==> config.mk <==
export PLATFORM = ihp-sg13g2
export DESIGN_NAME = mem_port_arbiter_flat
export DESIGN_NICKNAME = d
export VERILOG_FILES = /design/src/rtl/mem_port_arbiter_pkg.sv /design/src/rtl/mem_port_arbiter_if.sv /design/src/rtl/mem_port_arbiter_flop.sv /design/src/rtl/mem_port_arbiter_timer.sv /design/src/rtl/mem_port_arbiter.sv /design/src/flat_wrapper.sv
export SDC_FILE = /design/constraint.sdc
export NUM_CORES = 1
export LEC_CHECK = 0
export BUFFER_PORTS_ARGS = -buffer_cell sg13g2_buf_2
export CAP_MARGIN = 5
export CELL_PAD_IN_SITES_DETAIL_PLACEMENT = 0
export CELL_PAD_IN_SITES_GLOBAL_PLACEMENT = 1
export CORE_UTILIZATION = 26
export DETAILED_ROUTE_END_ITERATION = 10
export PLACE_DENSITY = 0.55
export SYNTH_ARGS = -nofsm -noshare
export SYNTH_HDL_FRONTEND = slang
export SYNTH_SLANG_ARGS = --single-unit
==> constraint.sdc <==
create_clock -name clk -period 1.6 [get_ports clk]
set_clock_uncertainty 0.2 [all_clocks]
set_input_delay 0.08 -clock clk [delete_from_list [all_inputs] [get_ports clk]]
set_output_delay 0.08 -clock clk [all_outputs]
set_load 0.02 [all_outputs]
==> src/rtl/mem_port_arbiter_pkg.sv <==
// Shared types and defaults for the instruction/data memory port arbiter.
// Imported by the interface, the timer and the top level.
package mem_port_arbiter_pkg;

  localparam int unsigned DefTimeout = 16;
  localparam int unsigned DefAw      = 32;
  localparam int unsigned DataW      = 32;

  typedef enum logic [1:0] {
    StIdle  = 2'd0,
    StServI = 2'd1,
    StServD = 2'd2
  } state_e;

  // Round-robin pick: D wins when it is the only requester or when I was served last.
  function automatic logic pick_d(input logic i_elig, input logic d_elig, input logic last_d);
    return d_elig && (!i_elig || !last_d);
  endfunction

endpackage

==> src/rtl/mem_port_arbiter_if.sv <==
// Bundle of the fetch, data and unified memory handshakes around the arbiter.
// slave is the arbiter's view; master is the view of the surrounding core and memory.
interface mem_port_arbiter_if
  import mem_port_arbiter_pkg::*;
#(
  parameter int unsigned AW = DefAw
);

  logic             i_req;
  logic [AW-1:0]    i_addr;
  logic [DataW-1:0] i_rdata;
  logic             i_ready;

  logic             d_req;
  logic             d_we;
  logic [AW-1:0]    d_addr;
  logic [DataW-1:0] d_wdata;
  logic [DataW-1:0] d_rdata;
  logic             d_ready;

  logic             m_req;
  logic             m_we;
  logic [AW-1:0]    m_addr;
  logic [DataW-1:0] m_wdata;
  logic [DataW-1:0] m_rdata;
  logic             m_ack;

  modport slave (
    input  i_req, i_addr, d_req, d_we, d_addr, d_wdata, m_rdata, m_ack,
    output i_rdata, i_ready, d_rdata, d_ready, m_req, m_we, m_addr, m_wdata
  );

  modport master (
    output i_req, i_addr, d_req, d_we, d_addr, d_wdata, m_rdata, m_ack,
    input  i_rdata, i_ready, d_rdata, d_ready, m_req, m_we, m_addr, m_wdata
  );

endinterface

==> src/rtl/mem_port_arbiter_flop.sv <==
// Enable flop with synchronous active-low clear; the codebase's standard capture cell.
module mem_arb_flop #(
  parameter int unsigned Width = 1
) (
  input  logic             clk,
  input  logic             rst,
  input  logic             en,
  input  logic [Width-1:0] d,
  output logic [Width-1:0] q
);

  always_ff @(posedge clk) begin
    if (!rst) begin
      q <= '0;
    end else if (en) begin
      q <= d;
    end
  end

endmodule

==> src/rtl/mem_port_arbiter_timer.sv <==
// Service-cycle counter: expired is high once TIMEOUT-1 ack-less cycles have been counted.
module mem_arb_timer
  import mem_port_arbiter_pkg::*;
#(
  parameter int unsigned TIMEOUT = DefTimeout
) (
  input  logic clk,
  input  logic rst,
  input  logic clear,
  input  logic enable,
  output logic expired
);

  localparam int unsigned CntW = (TIMEOUT > 2) ? $clog2(TIMEOUT) : 1;

  logic [CntW-1:0] cnt_q, cnt_d;

  assign expired = (cnt_q == CntW'(TIMEOUT - 1));

  // Holding at the terminal value keeps expired from wrapping away before the FSM reacts.
  always_comb begin
    cnt_d = cnt_q;
    if (clear) begin
      cnt_d = '0;
    end else if (enable && !expired) begin
      cnt_d = cnt_q + 1'b1;
    end
  end

  always_ff @(posedge clk) begin
    if (!rst) begin
      cnt_q <= '0;
    end else begin
      cnt_q <= cnt_d;
    end
  end

endmodule

==> src/rtl/mem_port_arbiter.sv <==
// Round-robin arbiter sharing one memory port between instruction fetch and data access,
// with a per-access timeout that aborts with zero data and a sticky error flag.
module mem_port_arbiter
  import mem_port_arbiter_pkg::*;
#(
  parameter int unsigned TIMEOUT = DefTimeout,
  parameter int unsigned AW      = DefAw
) (
  input  logic                clk,
  input  logic                rst,
  mem_port_arbiter_if.slave   bus,
  output logic                busy,
  output logic                err_timeout
);

  localparam int unsigned CapW = 1 + AW + DataW;

  state_e           state_q, state_d;
  logic             serving;
  logic             i_elig, d_elig;
  logic             grant_i, grant_d, grant;
  logic             done_i, done_d;
  logic             expired, abort;
  logic             last_d_q;
  logic [CapW-1:0]  cap_d, cap_q;
  logic [DataW-1:0] resp_data;

  assign serving = (state_q != StIdle);
  assign busy    = serving;

  // The ready cycle still carries the finished request, so that side sits out one grant.
  assign i_elig = bus.i_req && !bus.i_ready;
  assign d_elig = bus.d_req && !bus.d_ready;

  assign grant     = grant_i || grant_d;
  assign abort     = serving && expired && !bus.m_ack;
  assign resp_data = bus.m_ack ? bus.m_rdata : '0;

  always_comb begin
    state_d = state_q;
    grant_i = 1'b0;
    grant_d = 1'b0;
    done_i  = 1'b0;
    done_d  = 1'b0;
    unique case (state_q)
      StIdle: begin
        if (pick_d(i_elig, d_elig, last_d_q)) begin
          grant_d = 1'b1;
          state_d = StServD;
        end else if (i_elig) begin
          grant_i = 1'b1;
          state_d = StServI;
        end
      end
      StServI: begin
        if (bus.m_ack || expired) begin
          done_i  = 1'b1;
          state_d = StIdle;
        end
      end
      StServD: begin
        if (bus.m_ack || expired) begin
          done_d  = 1'b1;
          state_d = StIdle;
        end
      end
      default: state_d = StIdle;
    endcase
  end

  always_ff @(posedge clk) begin
    if (!rst) begin
      state_q <= StIdle;
    end else begin
      state_q <= state_d;
    end
  end

  // Fetches never write; their wdata field keeps whatever the last store left there.
  always_comb begin
    cap_d = cap_q;
    if (grant_d) begin
      cap_d = {bus.d_we, bus.d_addr, bus.d_wdata};
    end else if (grant_i) begin
      cap_d = {1'b0, bus.i_addr, cap_q[DataW-1:0]};
    end
  end

  mem_arb_flop #(.Width(CapW)) u_cap (
    .clk (clk),
    .rst (rst),
    .en  (grant),
    .d   (cap_d),
    .q   (cap_q)
  );

  assign bus.m_req = serving;
  assign {bus.m_we, bus.m_addr, bus.m_wdata} = cap_q;

  mem_arb_flop #(.Width(1)) u_last (
    .clk (clk),
    .rst (rst),
    .en  (grant),
    .d   (grant_d),
    .q   (last_d_q)
  );

  mem_arb_timer #(.TIMEOUT(TIMEOUT)) u_timer (
    .clk     (clk),
    .rst     (rst),
    .clear   (grant),
    .enable  (serving && !bus.m_ack),
    .expired (expired)
  );

  mem_arb_flop #(.Width(DataW)) u_i_rdata (
    .clk (clk),
    .rst (rst),
    .en  (done_i),
    .d   (resp_data),
    .q   (bus.i_rdata)
  );

  mem_arb_flop #(.Width(DataW)) u_d_rdata (
    .clk (clk),
    .rst (rst),
    .en  (done_d),
    .d   (resp_data),
    .q   (bus.d_rdata)
  );

  mem_arb_flop #(.Width(1)) u_i_ready (
    .clk (clk),
    .rst (rst),
    .en  (1'b1),
    .d   (done_i),
    .q   (bus.i_ready)
  );

  mem_arb_flop #(.Width(1)) u_d_ready (
    .clk (clk),
    .rst (rst),
    .en  (1'b1),
    .d   (done_d),
    .q   (bus.d_ready)
  );

  mem_arb_flop #(.Width(1)) u_err (
    .clk (clk),
    .rst (rst),
    .en  (abort),
    .d   (1'b1),
    .q   (err_timeout)
  );

endmodule

==> src/flat_wrapper.sv <==
// flat-port wrapper written by rule: the top's interface ports become plain ports
module mem_port_arbiter_flat import mem_port_arbiter_pkg::*;
#(
  parameter int unsigned TIMEOUT = DefTimeout,
  parameter int unsigned AW      = DefAw
)
  (clk, rst, busy, err_timeout, bus_i_req, bus_i_addr, bus_d_req, bus_d_we, bus_d_addr, bus_d_wdata, bus_m_rdata, bus_m_ack, bus_i_rdata, bus_i_ready, bus_d_rdata, bus_d_ready, bus_m_req, bus_m_we, bus_m_addr, bus_m_wdata);
  mem_port_arbiter_if #(.AW(AW)) bus_i ();
  input  logic clk;
  input  logic rst;
  output logic busy;
  output logic err_timeout;
  input wire logic [$bits(bus_i.i_req)-1:0] bus_i_req;
  input wire logic [$bits(bus_i.i_addr)-1:0] bus_i_addr;
  input wire logic [$bits(bus_i.d_req)-1:0] bus_d_req;
  input wire logic [$bits(bus_i.d_we)-1:0] bus_d_we;
  input wire logic [$bits(bus_i.d_addr)-1:0] bus_d_addr;
  input wire logic [$bits(bus_i.d_wdata)-1:0] bus_d_wdata;
  input wire logic [$bits(bus_i.m_rdata)-1:0] bus_m_rdata;
  input wire logic [$bits(bus_i.m_ack)-1:0] bus_m_ack;
  output wire logic [$bits(bus_i.i_rdata)-1:0] bus_i_rdata;
  output wire logic [$bits(bus_i.i_ready)-1:0] bus_i_ready;
  output wire logic [$bits(bus_i.d_rdata)-1:0] bus_d_rdata;
  output wire logic [$bits(bus_i.d_ready)-1:0] bus_d_ready;
  output wire logic [$bits(bus_i.m_req)-1:0] bus_m_req;
  output wire logic [$bits(bus_i.m_we)-1:0] bus_m_we;
  output wire logic [$bits(bus_i.m_addr)-1:0] bus_m_addr;
  output wire logic [$bits(bus_i.m_wdata)-1:0] bus_m_wdata;
  assign bus_i.i_req = bus_i_req;
  assign bus_i.i_addr = bus_i_addr;
  assign bus_i.d_req = bus_d_req;
  assign bus_i.d_we = bus_d_we;
  assign bus_i.d_addr = bus_d_addr;
  assign bus_i.d_wdata = bus_d_wdata;
  assign bus_i.m_rdata = bus_m_rdata;
  assign bus_i.m_ack = bus_m_ack;
  assign bus_i_rdata = bus_i.i_rdata;
  assign bus_i_ready = bus_i.i_ready;
  assign bus_d_rdata = bus_i.d_rdata;
  assign bus_d_ready = bus_i.d_ready;
  assign bus_m_req = bus_i.m_req;
  assign bus_m_we = bus_i.m_we;
  assign bus_m_addr = bus_i.m_addr;
  assign bus_m_wdata = bus_i.m_wdata;
  mem_port_arbiter #(.TIMEOUT(TIMEOUT), .AW(AW)) u_core (.clk(clk), .rst(rst), .bus(bus_i), .busy(busy), .err_timeout(err_timeout));
endmodule
After elaboration in Yosys (flattened, before gate mapping):

Index checks and enable logic that the tools add are counted.

* flip-flop bits (word level): 139
* memory bits (read-only): 0
* memories kept: 0
* latch bits: 0
* logic and storage cells: 56
* bits of input ports: 134
* memory bits (writable): 0
* output and inout bits: 134

* reductions and logical operators: 24
* bitwise logic cells: 1
* eq/ne operators: 5
* multipliers: 0
* add/sub/neg operators: 1
* shift-type cells: 0
* multiplexer cells: 15
* div/mod/pow operators: 0
* order comparisons: 0

Operators with widths (count)
* 2-to-1 mux 65 bit: 2
* 2-to-1 mux 32 bit: 1
* 2-to-1 mux 1 bit: 8
* logical AND 1 bit: 7
* logical NOT 1 bit: 6
* 2-to-1 mux 2 bit: 3
* AND reduction 2 bit: 3
* adder 4 x 1 -> 4 bit, second input constant: 1
* equality test 4 bit, second input constant: 1
* case mux 2 bit (2 select lines): 1
* nonzero test 2 bit: 2
* OR reduction 2 bit: 2
* logical OR 1 bit: 3
* inequality test 3 x 1 -> 1 bit, second input constant: 1
* equality test 2 x 1 -> 1 bit, second input constant: 1
* equality test 2 bit, second input constant: 1
* logical NOT 2 bit: 1
* inequality test 2 x 1 -> 1 bit, second input constant: 1
* NOT 1 bit: 1

Logic depth before layout (Yosys ltp):

Gate-level depths: netlist (run 1).

* depth after elaboration: 9
* depth in mapped cells: 8
* gate-level depth less buffers: 4

Cells and area by module:

Synthesis (run 1) repeated with hierarchy kept, for this count alone.

* cells, all modules: 668
* area total of the unflattened synthesis: 13713.8 sq um

By module, submodules not included
* mem_arb_flop at u_core.u_d_rdata ...: seq. area each 1567.6 sq um, area an instance 2661.7 sq um, cells an instance 105, times used 2
* mem_arb_flop at u_core.u_cap: seq. area each 3184.3 sq um, area an instance 5318.0 sq um, cells an instance 210, times used 1
* mem_port_arbiter: seq. area each 98.0 sq um, area an instance 2390.1 sq um, cells an instance 210, times used 1
* mem_arb_timer: seq. area each 196.0 sq um, area an instance 348.4 sq um, cells an instance 22, times used 1
* mem_arb_flop at u_core.u_d_ready ...: seq. area each 49.0 sq um, area an instance 83.5 sq um, cells an instance 4, times used 4

Worst setup path before layout (run 1):

OpenSTA, ideal clock, no wires.

* path kind: reg-to-reg
* start point: reg u_core.u_i_ready.q
* end point: reg u_core.u_cap.q[25]
* setup time: 117 ps
* clock period less this slack: 1273 ps
* data arrival time: 957 ps
* path slack: 327 ps
* stages on the path, launching flop included: 9
* required time: 1283 ps
* path buffers: 4
* cell sequence: dfrbpq_1 nand3b_1 buf_4 nand3_1 buf_2 buf_8 buf_16 mux2_1 and2_1

* word-level cells in the longest chain between the ends: 9
* elaborated cells on any way between the ends: 13
* those cells by class: mux: 6; reduce/logical: 7

Ends and longest elaborated chain
* start, declared: line mem_port_arbiter_flop.sv:9 `output logic [Width-1:0] q`
* start signal, assigned: line mem_port_arbiter_flop.sv:14 `q <= '0;`
* start signal, assigned: line mem_port_arbiter_flop.sv:16 `q <= d;`
* logical NOT 1 bit *: line mem_port_arbiter.sv:32 `assign i_elig = bus.i_req && !bus.i_ready;`
* logical AND 1 bit *: line mem_port_arbiter.sv:32
* logical NOT 1 bit: line mem_port_arbiter_pkg.sv:17 `return d_elig && (!i_elig || !last_d);`
* logical OR 1 bit: line mem_port_arbiter_pkg.sv:17
* logical AND 1 bit: line mem_port_arbiter_pkg.sv:17
* 2-to-1 mux 1 bit: line mem_port_arbiter.sv:47 `if (pick_d(i_elig, d_elig, last_d_q)) begin`
* 2-to-1 mux 1 bit: line mem_port_arbiter.sv:45 `unique case (state_q)`
* logical OR 1 bit: line mem_port_arbiter.sv:35 `assign grant = grant_i || grant_d;`
* AND reduction 2 bit (no line)
* end signal, assigned: line mem_port_arbiter_flop.sv:14
* end signal, assigned: line mem_port_arbiter_flop.sv:16
* end, declared: line mem_port_arbiter_flop.sv:9

Mark *: on every way between the ends. The rest lies on a longest branch, timed or not.
A chain may end at the register's enable or synchronous reset.

Final worst setup path (run 1):

* start point: reg u_core.state_q[1]
* end point: reg u_core.u_cap.q[7]

* word-level cells in the longest chain between the ends: 4
* elaborated cells on any way between the ends: 6
* those cells by class: mux: 3; reduce/logical: 3

Ends and longest elaborated chain
* start, declared: line mem_port_arbiter.sv:18 `state_e state_q, state_d;`
* start signal, assigned: line mem_port_arbiter.sv:73 `state_q <= StIdle;`
* start signal, assigned: line mem_port_arbiter.sv:75 `state_q <= state_d;`
* logical NOT 2 bit *: line mem_port_arbiter.sv:45
* 2-to-1 mux 1 bit: line mem_port_arbiter.sv:45
* logical OR 1 bit: line mem_port_arbiter.sv:35
* AND reduction 2 bit (no line)

Marked as above.

==> results of run 1 <==
worst register-to-register path, stage by stage, from the launching register on:
cell	delay [ns]
dfrbpq_1	0.22
nor2_2	0.15
nand3_1	0.17
buf_8	0.14
buf_1	0.19
mux2_1	0.19
and2_1	0.09
logic make-up after synthesis:
group                  count (synthesis)
AOI/OAI and AO/OA                    138
buffers and inverters                 59
DFF                                  139
muxes                                 32
other                                  1
and+or+nand+nor                      232
cell type report:
type                       count  share of cell area, %
sequential                   139                  36.24
multi-input combinational    402                  22.20
clock inverter                11                 0.3186
clock buffer                  49                  8.004
inverter                       3                0.08690
timing repair buffer         479                  27.79
tie                          139                  5.368
through the flow:
stage | total power [mW] | setup slack (ns) | area [um^2] | util [%]
2_1_floorplan | 5.733 | 0.3265 | 12640 | -
3_3_place_gp | 6.148 | 0.1676 | 15040 | 34.25
3_5_place_dp | 6.147 | 0.1462 | 15040 | 34.25
4_1_cts | 10.71 | 0.1364 | 18790 | 42.80
5_1_grt | 11.01 | 0.04726 | 18790 | 42.80
6_report | 10.59 | 0.1464 | 18790 | 42.80
synthesized netlist by cell type:
| library cell | number |
|---|---|
| nand3_1 | 35 |
| buf_1 | 25 |
| nor2b_2 | 1 |
| buf_8 | 6 |
| nor3_1 | 4 |
| a21o_1 | 64 |
| and4_1 | 33 |
| o21ai_1 | 36 |
| and3_1 | 2 |
| buf_4 | 8 |
| nor2b_1 | 4 |
| and2_1 | 35 |
| tiehi | 1 |
| a21oi_1 | 38 |
| buf_16 | 1 |
| nand2b_1 | 2 |
| or2_1 | 1 |
| nor2_2 | 1 |
| buf_2 | 16 |
| dfrbpq_1 | 139 |
| mux2_1 | 32 |
| nor2_1 | 72 |
| inv_1 | 3 |
| nand2_1 | 39 |
| nand3b_1 | 3 |
state kept, by name (all words and copies together) (netlist names):
register              count
u_core.state_q            2
u_core.u_cap.q           65
u_core.u_d_rdata.q       32
u_core.u_d_ready.q        1
u_core.u_err.q            1
u_core.u_i_rdata.q       32
u_core.u_i_ready.q        1
u_core.u_last.q           1
u_core.u_timer.cnt_q      4
layer usage:
metal	wire length [um]	up-vias	track usage [%]	share of wire, %
Metal5	0	-	0	0
Metal4	153	0	0.007149	0.46
Metal3	16490	46	12.76	50
Metal2	16320	2729	15.90	50
Metal1	-	3276	-	-
worst paths after layout:
kind,slack [ns],depth (start not counted),end,start
max,0.15,6,u_core.u_cap.q[7],u_core.state_q[1]
min,0.08,2,u_core.u_cap.q[33],u_core.u_cap.q[33]
max reg2reg,0.15,6,u_core.u_cap.q[7],u_core.state_q[1]
min reg2reg,0.08,2,u_core.u_cap.q[33],u_core.u_cap.q[33]
where the power goes:
part	switching [mW]	internal, mW	total, mW
clock	1.29	2.98	4.28
sequential	0.0725	5.00	5.07
combinational	0.622	0.620	1.24
total	1.99	8.60	10.6
what timing repair did:
item,in CTS,in global routing
hold endpoints to repair,139,0
endpoints found under the setup margin,0,0
hold buffers,134,0
==> results_dict.tcl, run 1 <==
set metrics [dict create \
    status "finished, violations left" \
    violations "max-fanout violations" \
    synth_compound_area_share_pct 12.76 \
    io_buffers 267 \
    n_antenna_cell 0 \
    dieArea_mm2 0.06078 \
    fin_hold_ws_ns 0.08297 \
    netlist_area_mm2 0.01163 \
    muxShareOfSynthArea_pct 4.991 \
    avgSynthCellArea_um2 19.36 \
    drive_above_1_share_pct 26.68 \
    end_kind "flip-flop" \
    path_max_fanout 8 \
    grt_max_degree 17 \
    cts_root_buf "buf_8" \
    cts_buffer_depth 3 \
    core_area_mm2 0.04391 \
    routed_wl_um 32960 \
    fillCellCount 2700 \
    arrival_ns 1.50 \
    vias 6051 \
    gp_congestion 0.5590 \
    cts_made_buffers 49 \
    antenna_found_initial 0 \
    drc 0 \
    crit_path_start_kind "flip-flop" \
    crit_path_top_delay_cell "dfrbpq_1" \
    fp.dieH_um 246.5 \
    max_freq_mhz 687.9 \
    fin_cells 1222 \
    required_ns 1.65 \
    multi_input_area_mm2 0.004171 \
    crit_family "simple AND/OR/NAND/NOR gates" \
    max_slew_margin_pct 89.52 \
    rsz0062_at_grt "false" \
    synth_cell_types 25 \
    drv_slew 0 \
    p_per_area_mw_per_mm2 563.3 \
    tns_ns 0 \
    synth-xor-area-share_pct 0 \
    grt_pass1_vias 6695 \
    mostFrequentLayoutCell "buf_2" \
    cts-resized-gates 0 \
    taps 0 \
    peakVddDrop_mv 14.04 \
    seq_area_mm2 0.006809 \
    cts_setup_buffers 0 \
    rows 55 \
    cts_sinks 139 \
    yosysTopAreaCellShare_pct 58.53 \
    cts.clk_slew.worst_paths_ns 0.03 \
    yosysWarningCount 1 \
    h-tree-depth 5 \
    place_inst 1028 \
    synth_comb_area_leader "simple AND/OR/NAND/NOR gates" \
    drv_fanout 1 \
    area_growth_pct 61.52 \
    fin_crit_sh_pct 90.85 \
    p_leak_nw 1710 \
    max_stage_delay_ns 0.22 \
    grt_usage_pct 7.106 \
    synthSimpleGateAreaFrac_pct 18.11 \
    min_period_ns 1.454 \
    cts_tree "done" \
    viasPerCell 4.952 \
    finalNetCount 1347 \
    syn-instance-count 601 \
    layout_common_cells "271 x buf_2, 139 x dfrbpq_1, 139 x tiehi, 134 x dlygate4sd3_1, 72 x nor2_1" \
    holdCritPathClass "flip-flop to flip-flop" \
    path_cells "nor2_2 -> nand3_1 -> buf_8 -> buf_1 -> mux2_1 -> and2_1" \
    ant_nets 0 \
    worst_slew_pin_slew_ns 0.2628 \
    dp_hpwl_um 24730 \
    finalHoldViolations 0 \
    grt-ovfl-total 0 \
    die_w_um 246.5 \
    initial_core_util_pct 26.50 \
    cp_num_buf_inv 2 \
    clock_latency_ns 0.36 \
    drtIter0Drc 233 \
    setup_viol 0 \
    synth_top_area_cell "dfrbpq_1" \
    drv_cap 0 \
    crit_type "flip-flop to flip-flop" \
    drt_first_pass_iters 4 \
    wire_per_inst_um 26.97 \
    ios 268 \
    synthTopCellsByArea "dfrbpq_1 59%, a21o_1 7.0%, mux2_1 5.0%" \
    ys_seq_area_share_pct 58.53 \
    synth-seq-cells 139 \
    grt_pass1_wl_um 49090 \
]
Note: power is estimated with default switching activity, not from simulation.
==> run 2: changes to the inputs <==
--- a/config.mk
+++ b/config.mk
@@ -11,7 +11,9 @@
 export CELL_PAD_IN_SITES_GLOBAL_PLACEMENT = 1
 export CORE_UTILIZATION = 26
 export DETAILED_ROUTE_END_ITERATION = 10
-export PLACE_DENSITY = 0.55
+export MAX_ROUTING_LAYER = Metal4
+export PLACE_DENSITY = 0.53
 export SYNTH_ARGS = -nofsm -noshare
 export SYNTH_HDL_FRONTEND = slang
+export SYNTH_HIERARCHICAL = 1
 export SYNTH_SLANG_ARGS = --single-unit
==> run 2 against run 1 <==
Effect of this change: the run still ends with max-fanout violations unresolved; final cell count rose by 5.6%; global-route usage rose by 1.7 points; first-iteration DRC count shrank 0.43%; setup slack lost 0.041 ns; register-to-register slack worse by 0.04 ns; critical endpoint is now u_core/u_cap/q[48]; largest power group unchanged.
==> results_dict.tcl, run 2 <==
set metrics [dict create \
    drv_slew 0 \
    route.metal3.wl_um 17260 \
    crit_path_top_delay_cell "dfrbpq_1" \
    viasPerCell 4.854 \
    cp_num_buf_inv 4 \
    core_area_mm2 0.05193 \
    largest_reg_flops 65 \
    cts_buffer_depth 3 \
    arrival_ns 1.54 \
    holdCritPathClass "primary input to flip-flop" \
    crit_family "buffers and inverters" \
    drive_above_1_share_pct 28.35 \
    max_slew_margin_pct 91.88 \
    reg2regPathDepth 10 \
    vias 6266 \
    fin_hold_ws_ns 0.04234 \
    synth_ff_type "dfrbpq_1" \
    path_cells "nor2_2 -> inv_1 -> buf_1 -> nor2_1 -> o21ai_1 -> buf_8 -> buf_1 -> o21ai_1 -> mux2_1 -> and2_1" \
    tns_ns 0 \
    rows 60 \
    place_inst 1099 \
    routed_wl_um 33820 \
    total_power_mw 10.95 \
    yosysWarningCount 12 \
    taps 0 \
    mostFrequentLayoutCell "buf_2" \
    dp_slack_ns 0.05348 \
    cts_sinks 139 \
    finalHoldViolations 0 \
    final.setup.worst_slack_ns 0.1057 \
    io_buffers 267 \
    h-tree-depth 5 \
    netlist_area_mm2 0.01372 \
    rsz0062_at_grt "true" \
    p_leak_nw 2116 \
    fp.dieH_um 264.7 \
    p_per_area_mw_per_mm2 531.1 \
    status "finished, violations left" \
    violations "max-fanout violations" \
    path_max_fanout 8 \
    fillCellCount 3234 \
    drv_fanout 1 \
    layout_common_cells "280 x buf_2, 167 x and2_1, 156 x mux2_1, 142 x tiehi, 139 x dfrbpq_1" \
    highest_layer "Metal4" \
    top_regs "u_core/u_cap/q: 65 flops, u_core/u_d_rdata/q: 32 flops, u_core/u_i_rdata/q: 32 flops" \
    synthTopCellsByArea "dfrbpq_1 50%, mux2_1 21%, and2_1 11%" \
    end_kind "flip-flop" \
    grt_max_degree 17 \
    cts_setup_buffers 0 \
    n_antenna_cell 0 \
    peakVddDrop_mv 8.357 \
    drv_cap 0 \
    place_area_mm2 0.01686 \
    worst_slew_pin_slew_ns 0.2036 \
    cts.clk_slew.worst_paths_ns 0.03 \
    wire_per_inst_um 26.20 \
    syn-instance-count 668 \
    cts_made_buffers 49 \
    cts_root_buf "buf_8" \
    clock_latency_ns 0.36 \
    initial_core_util_pct 26.41 \
    setup_viol 0 \
    ys_top_cells_by_count "167 x and2_1, 156 x mux2_1, 139 x dfrbpq_1" \
    fin_cells 1291 \
    max_freq_mhz 669.2 \
    fin_util_pct 39.69 \
    gp_congestion 0.6837 \
    grt_usage_pct 8.765 \
    synth-seq-cells 139 \
    grt-ovfl-total 0 \
    crit_path_start_kind "flip-flop" \
    crit_type "flip-flop to flip-flop" \
    avgSynthCellArea_um2 20.53 \
    yosysTopAreaCellShare_pct 49.65 \
    dieArea_mm2 0.07005 \
    fin_crit_sh_pct 93.39 \
    drtIter0Drc 232 \
    final_area_mm2 0.02061 \
    required_ns 1.65 \
    drt_first_pass_iters 4 \
    area_growth_pct 50.26 \
    max_stage_delay_ns 0.21 \
    grt_pass1_vias 7253 \
    top_register "u_core/u_cap/q" \
    grt_pass1_wl_um 50460 \
    ys_seq_area_share_pct 49.65 \
    antenna_found_initial 0 \
    synth_cell_types 25 \
    wl_metal4_um 447 \
    ant_nets 0 \
    ios 268 \
    drc 0 \
    cp.depth 10 \
    die_w_um 264.7 \
    yosysMostFrequentCell "and2_1" \
    cts_tree "done" \
    synth_top_area_cell "dfrbpq_1" \
    min_period_ns 1.494 \
    dp_hpwl_um 26110 \
    finalNetCount 1416 \
    whs_path_depth 6 \
    wl_metal2_um 16120 \
]
==> run 2: changes by cell type after synthesis, moves of 31 or more <==
cell | previous run | this run
and2_1 | 35 | 167
a22oi_1 | 0 | 33
a21o_1 | 64 | 1
inv_1 | 3 | 41
nor2_1 | 72 | 7
a21oi_1 | 38 | 3
nand3_1 | 35 | 3
and4_1 | 33 | 2
mux2_1 | 32 | 156
nand2_1 | 39 | 1
==> run 2: layer usage <==
layer	global-route usage, %	up-vias
Metal1	-	3441
Metal2	13.65	2792
Metal3	11.85	33
Metal4	0	0
Metal5	-	-
==> run 2: worst paths after layout <==
check | from | end | slack (ns)
hold reg to reg | u_core/u_timer/cnt_q[1] | u_core/u_timer/cnt_q[1] | 0.10
hold / removal | bus_d_req | u_core/state_q[1] | 0.04
setup reg to reg | u_core/state_q[0] | u_core/u_cap/q[48] | 0.11
setup / recovery | u_core/state_q[0] | u_core/u_cap/q[48] | 0.11
==> run 2: worst reg2reg max path, stage delays in order, from the launching register on <==
cell	delay, ns
dfrbpq_1	0.21
nor2_2	0.10
inv_1	0.05
buf_1	0.09
nor2_1	0.07
o21ai_1	0.09
buf_8	0.11
buf_1	0.12
o21ai_1	0.14
mux2_1	0.12
and2_1	0.08
==> run 2: what timing repair did <==
action / in CTS / in global routing
setup endpoints to repair: 0 / 31
resized for setup: 0 / 5
hold buffers: 132 / 0
hold endpoints to repair: 133 / 0
==> run 2: where the power goes <==
part	total [mW]	switching, mW	internal (mW)
clock	4.29	1.31	2.98
combinational	1.61	0.667	0.940
sequential	5.04	0.0869	4.96
==> run 2: logic make-up after synthesis <==
family	count (synthesis)	share of synthesized area [%]
other	9	0.4763
DFF	139	49.65
muxes	165	21.95
buffers and inverters	92	10.06
and+or+nand+nor	193	12.78
AOI/OAI and AO/OA	70	5.085
==> run 2: area by class of cell <==
cell class	instances	area (um^2)	share of cell area, %
flip-flops and latches	139	6809	33.04
repair buffers	481	5505	26.71
multi-input cells	428	5476	26.57
clock buffers	49	1504	7.299
tie cells	142	1031	5.001
inverters	41	223.2	1.083
clock inverters	11	59.88	0.2905
==> run 3: changes to the inputs <==
--- a/config.mk
+++ b/config.mk
@@ -9,6 +9,7 @@
 export CAP_MARGIN = 5
 export CELL_PAD_IN_SITES_DETAIL_PLACEMENT = 0
 export CELL_PAD_IN_SITES_GLOBAL_PLACEMENT = 1
+export CORE_ASPECT_RATIO = 0.75
 export CORE_UTILIZATION = 26
 export DETAILED_ROUTE_END_ITERATION = 10
 export MAX_ROUTING_LAYER = Metal4
==> run 3 against run 2 <==
Effect of this change: the run still ends with max-fanout violations unresolved; via count shrank 0.37%; total power barely moved; die area rose by 0.24%; critical endpoint is now u_core/u_cap/q[41]; register-to-register slack is essentially flat; global-route usage rose by 0.18 points; setup slack got worse by 0.0051 ns; first-iteration DRC count increased by 3.9%; wire length rose by 2.4%; utilization fell by 0.065 points; worst hold slack gained 0.0061 ns; critical path depth down 1.
==> results_dict.tcl, run 3 (synthesized netlist as in run 2, its figures left out) <==
set metrics [dict create \
    status "finished, violations left" \
    violations "max-fanout violations" \
    largest_reg_flops 65 \
    path_max_fanout 8 \
    cts_tree "done" \
    initial_core_util_pct 26.38 \
    clock_latency_ns 0.37 \
    drive_above_1_share_pct 28.59 \
    peakVddDrop_mv 8.561 \
    fin_util_pct 39.62 \
    cts.clk_slew.worst_paths_ns 0.03 \
    path_cells "nor2_2 -> inv_1 -> nor2_1 -> o21ai_1 -> buf_2 -> buf_1 -> o21ai_1 -> mux2_1 -> and2_1" \
    ios 268 \
    max_freq_mhz 666.9 \
    place_inst 1101 \
    crit_type "flip-flop to flip-flop" \
    min_period_ns 1.499 \
    core_area_mm2 0.05199 \
    cts_root_buf "buf_8" \
    drc 0 \
    cts_setup_buffers 0 \
    drv_cap 0 \
    arrival_ns 1.55 \
    max_slew_margin_pct 89.81 \
    holdCritPathClass "primary input to flip-flop" \
    h-tree-depth 5 \
    taps 0 \
    top_regs "u_core/u_cap/q: 65 flops, u_core/u_d_rdata/q: 32 flops, u_core/u_i_rdata/q: 32 flops" \
    drtIter0Drc 241 \
    routed_wl_um 34650 \
    seq_area_mm2 0.006809 \
    grt-ovfl-total 0 \
    final_area_mm2 0.02060 \
    required_ns 1.65 \
    p_leak_nw 2120 \
    setup_viol 0 \
    antenna_found_initial 0 \
    fin_cells 1294 \
    fin_crit_sh_pct 93.71 \
    wire_per_inst_um 26.78 \
    fp.dieH_um 233.9 \
    grt_pass1_wl_um 51960 \
    cpMostUsedCell "o21ai_1" \
    drt_first_pass_iters 4 \
    grt_max_degree 17 \
    mostFrequentLayoutCell "buf_2" \
    wl_metal2_um 17200 \
    fillCellCount 3258 \
    ant_nets 0 \
    drv_fanout 1 \
    multi_input_area_mm2 0.005476 \
    finalHoldViolations 0 \
    max_stage_delay_ns 0.21 \
    crit_path_start_kind "flip-flop" \
    top_register "u_core/u_cap/q" \
    dp_hpwl_um 26040 \
    finalNetCount 1419 \
    rows 52 \
    area_growth_pct 50.18 \
    route.metal3.wl_um 17320 \
    gp_congestion 0.6942 \
    grt_usage_pct 8.942 \
    cts_sinks 139 \
    cts_buffer_depth 3 \
    grt_pass1_vias 7163 \
    die_w_um 300.2 \
    dieArea_mm2 0.07022 \
    worst_slew_pin_slew_ns 0.2554 \
    place_area_mm2 0.01683 \
    total_power_mw 10.95 \
    cts_made_buffers 49 \
    vias 6243 \
    layout_common_cells "288 x buf_2, 167 x and2_1, 156 x mux2_1, 142 x tiehi, 139 x dfrbpq_1" \
    drv_slew 0 \
    crit_path_top_delay_cell "dfrbpq_1" \
    end_kind "flip-flop" \
    wl_metal4_um 131 \
    n_antenna_cell 0 \
    viasPerCell 4.825 \
    highest_layer "Metal4" \
    p_per_area_mw_per_mm2 531.5 \
    io_buffers 267 \
]
run 3: cell count changes in the layout (fill, tap and decap cells not counted):
cell | previous run | this run
buf_2 | 280 | 288
buf_8 | 47 | 44
buf_1 | 44 | 42
buf_4 | 11 | 10
dlygate4sd3_1 | 132 | 133
run 3: where the power goes:
group	total [mW]	internal [mW]	switching, mW
sequential	5.05	4.96	0.0887
clock	4.31	2.98	1.32
combinational	1.60	0.928	0.667
total	10.9	8.87	2.08
run 3: worst max-delay path, delay by kind of cell, from the launching register on:
family / cells / cell delay, ns
DFF: 1 / 0.21
and+or+nand+nor: 3 / 0.27
AOI/OAI and AO/OA: 2 / 0.21
buffers and inverters: 3 / 0.36
muxes: 1 / 0.12
run 3: path summary, 6_finish.rpt:
check                                              from                 endpoint  slack (ns)  cells past startpoint
worst max-delay path                  u_core/state_q[0]       u_core/u_cap/q[41]        0.10                      9
worst min-delay path                          bus_d_req        u_core/state_q[1]        0.05                      6
worst max register to register        u_core/state_q[0]       u_core/u_cap/q[41]        0.10                      9
worst min register to register  u_core/u_timer/cnt_q[3]  u_core/u_timer/cnt_q[3]        0.11                      2
run 3: timing repair:
item	4_1_cts	5_1_grt
hold endpoints to repair	138	0
hold buffers	133	0
resized for setup	0	9
endpoints found under the setup margin	0	50
run 3: stage by stage:
stage                     hold slack, ns  worst slack [ns]  setup TNS (ns)
after detailed placement         0.09909           0.04677               0
after global placement           0.09771           0.04455               0
after CTS                        0.05830           0.02796               0
after global routing             0.04577         -0.006306       -0.009690
final                            0.04843            0.1006               0
after floorplan                 -0.03346           0.07523               0
run 3: cell type report:
class | instances | share of cell area [%]
multi-input cells | 428 | 26.59
flip-flops and latches | 139 | 33.06
clock inverters | 11 | 0.2907
repair buffers | 484 | 26.67
tie cells | 142 | 5.004
inverters | 41 | 1.084
clock buffers | 49 | 7.303
run 3: layer usage:
layer	vias to the layer above	GRT usage, %
Metal5	-	-
Metal4	0	0
Metal3	25	11.99
Metal2	2770	14.05
Metal1	3448	-
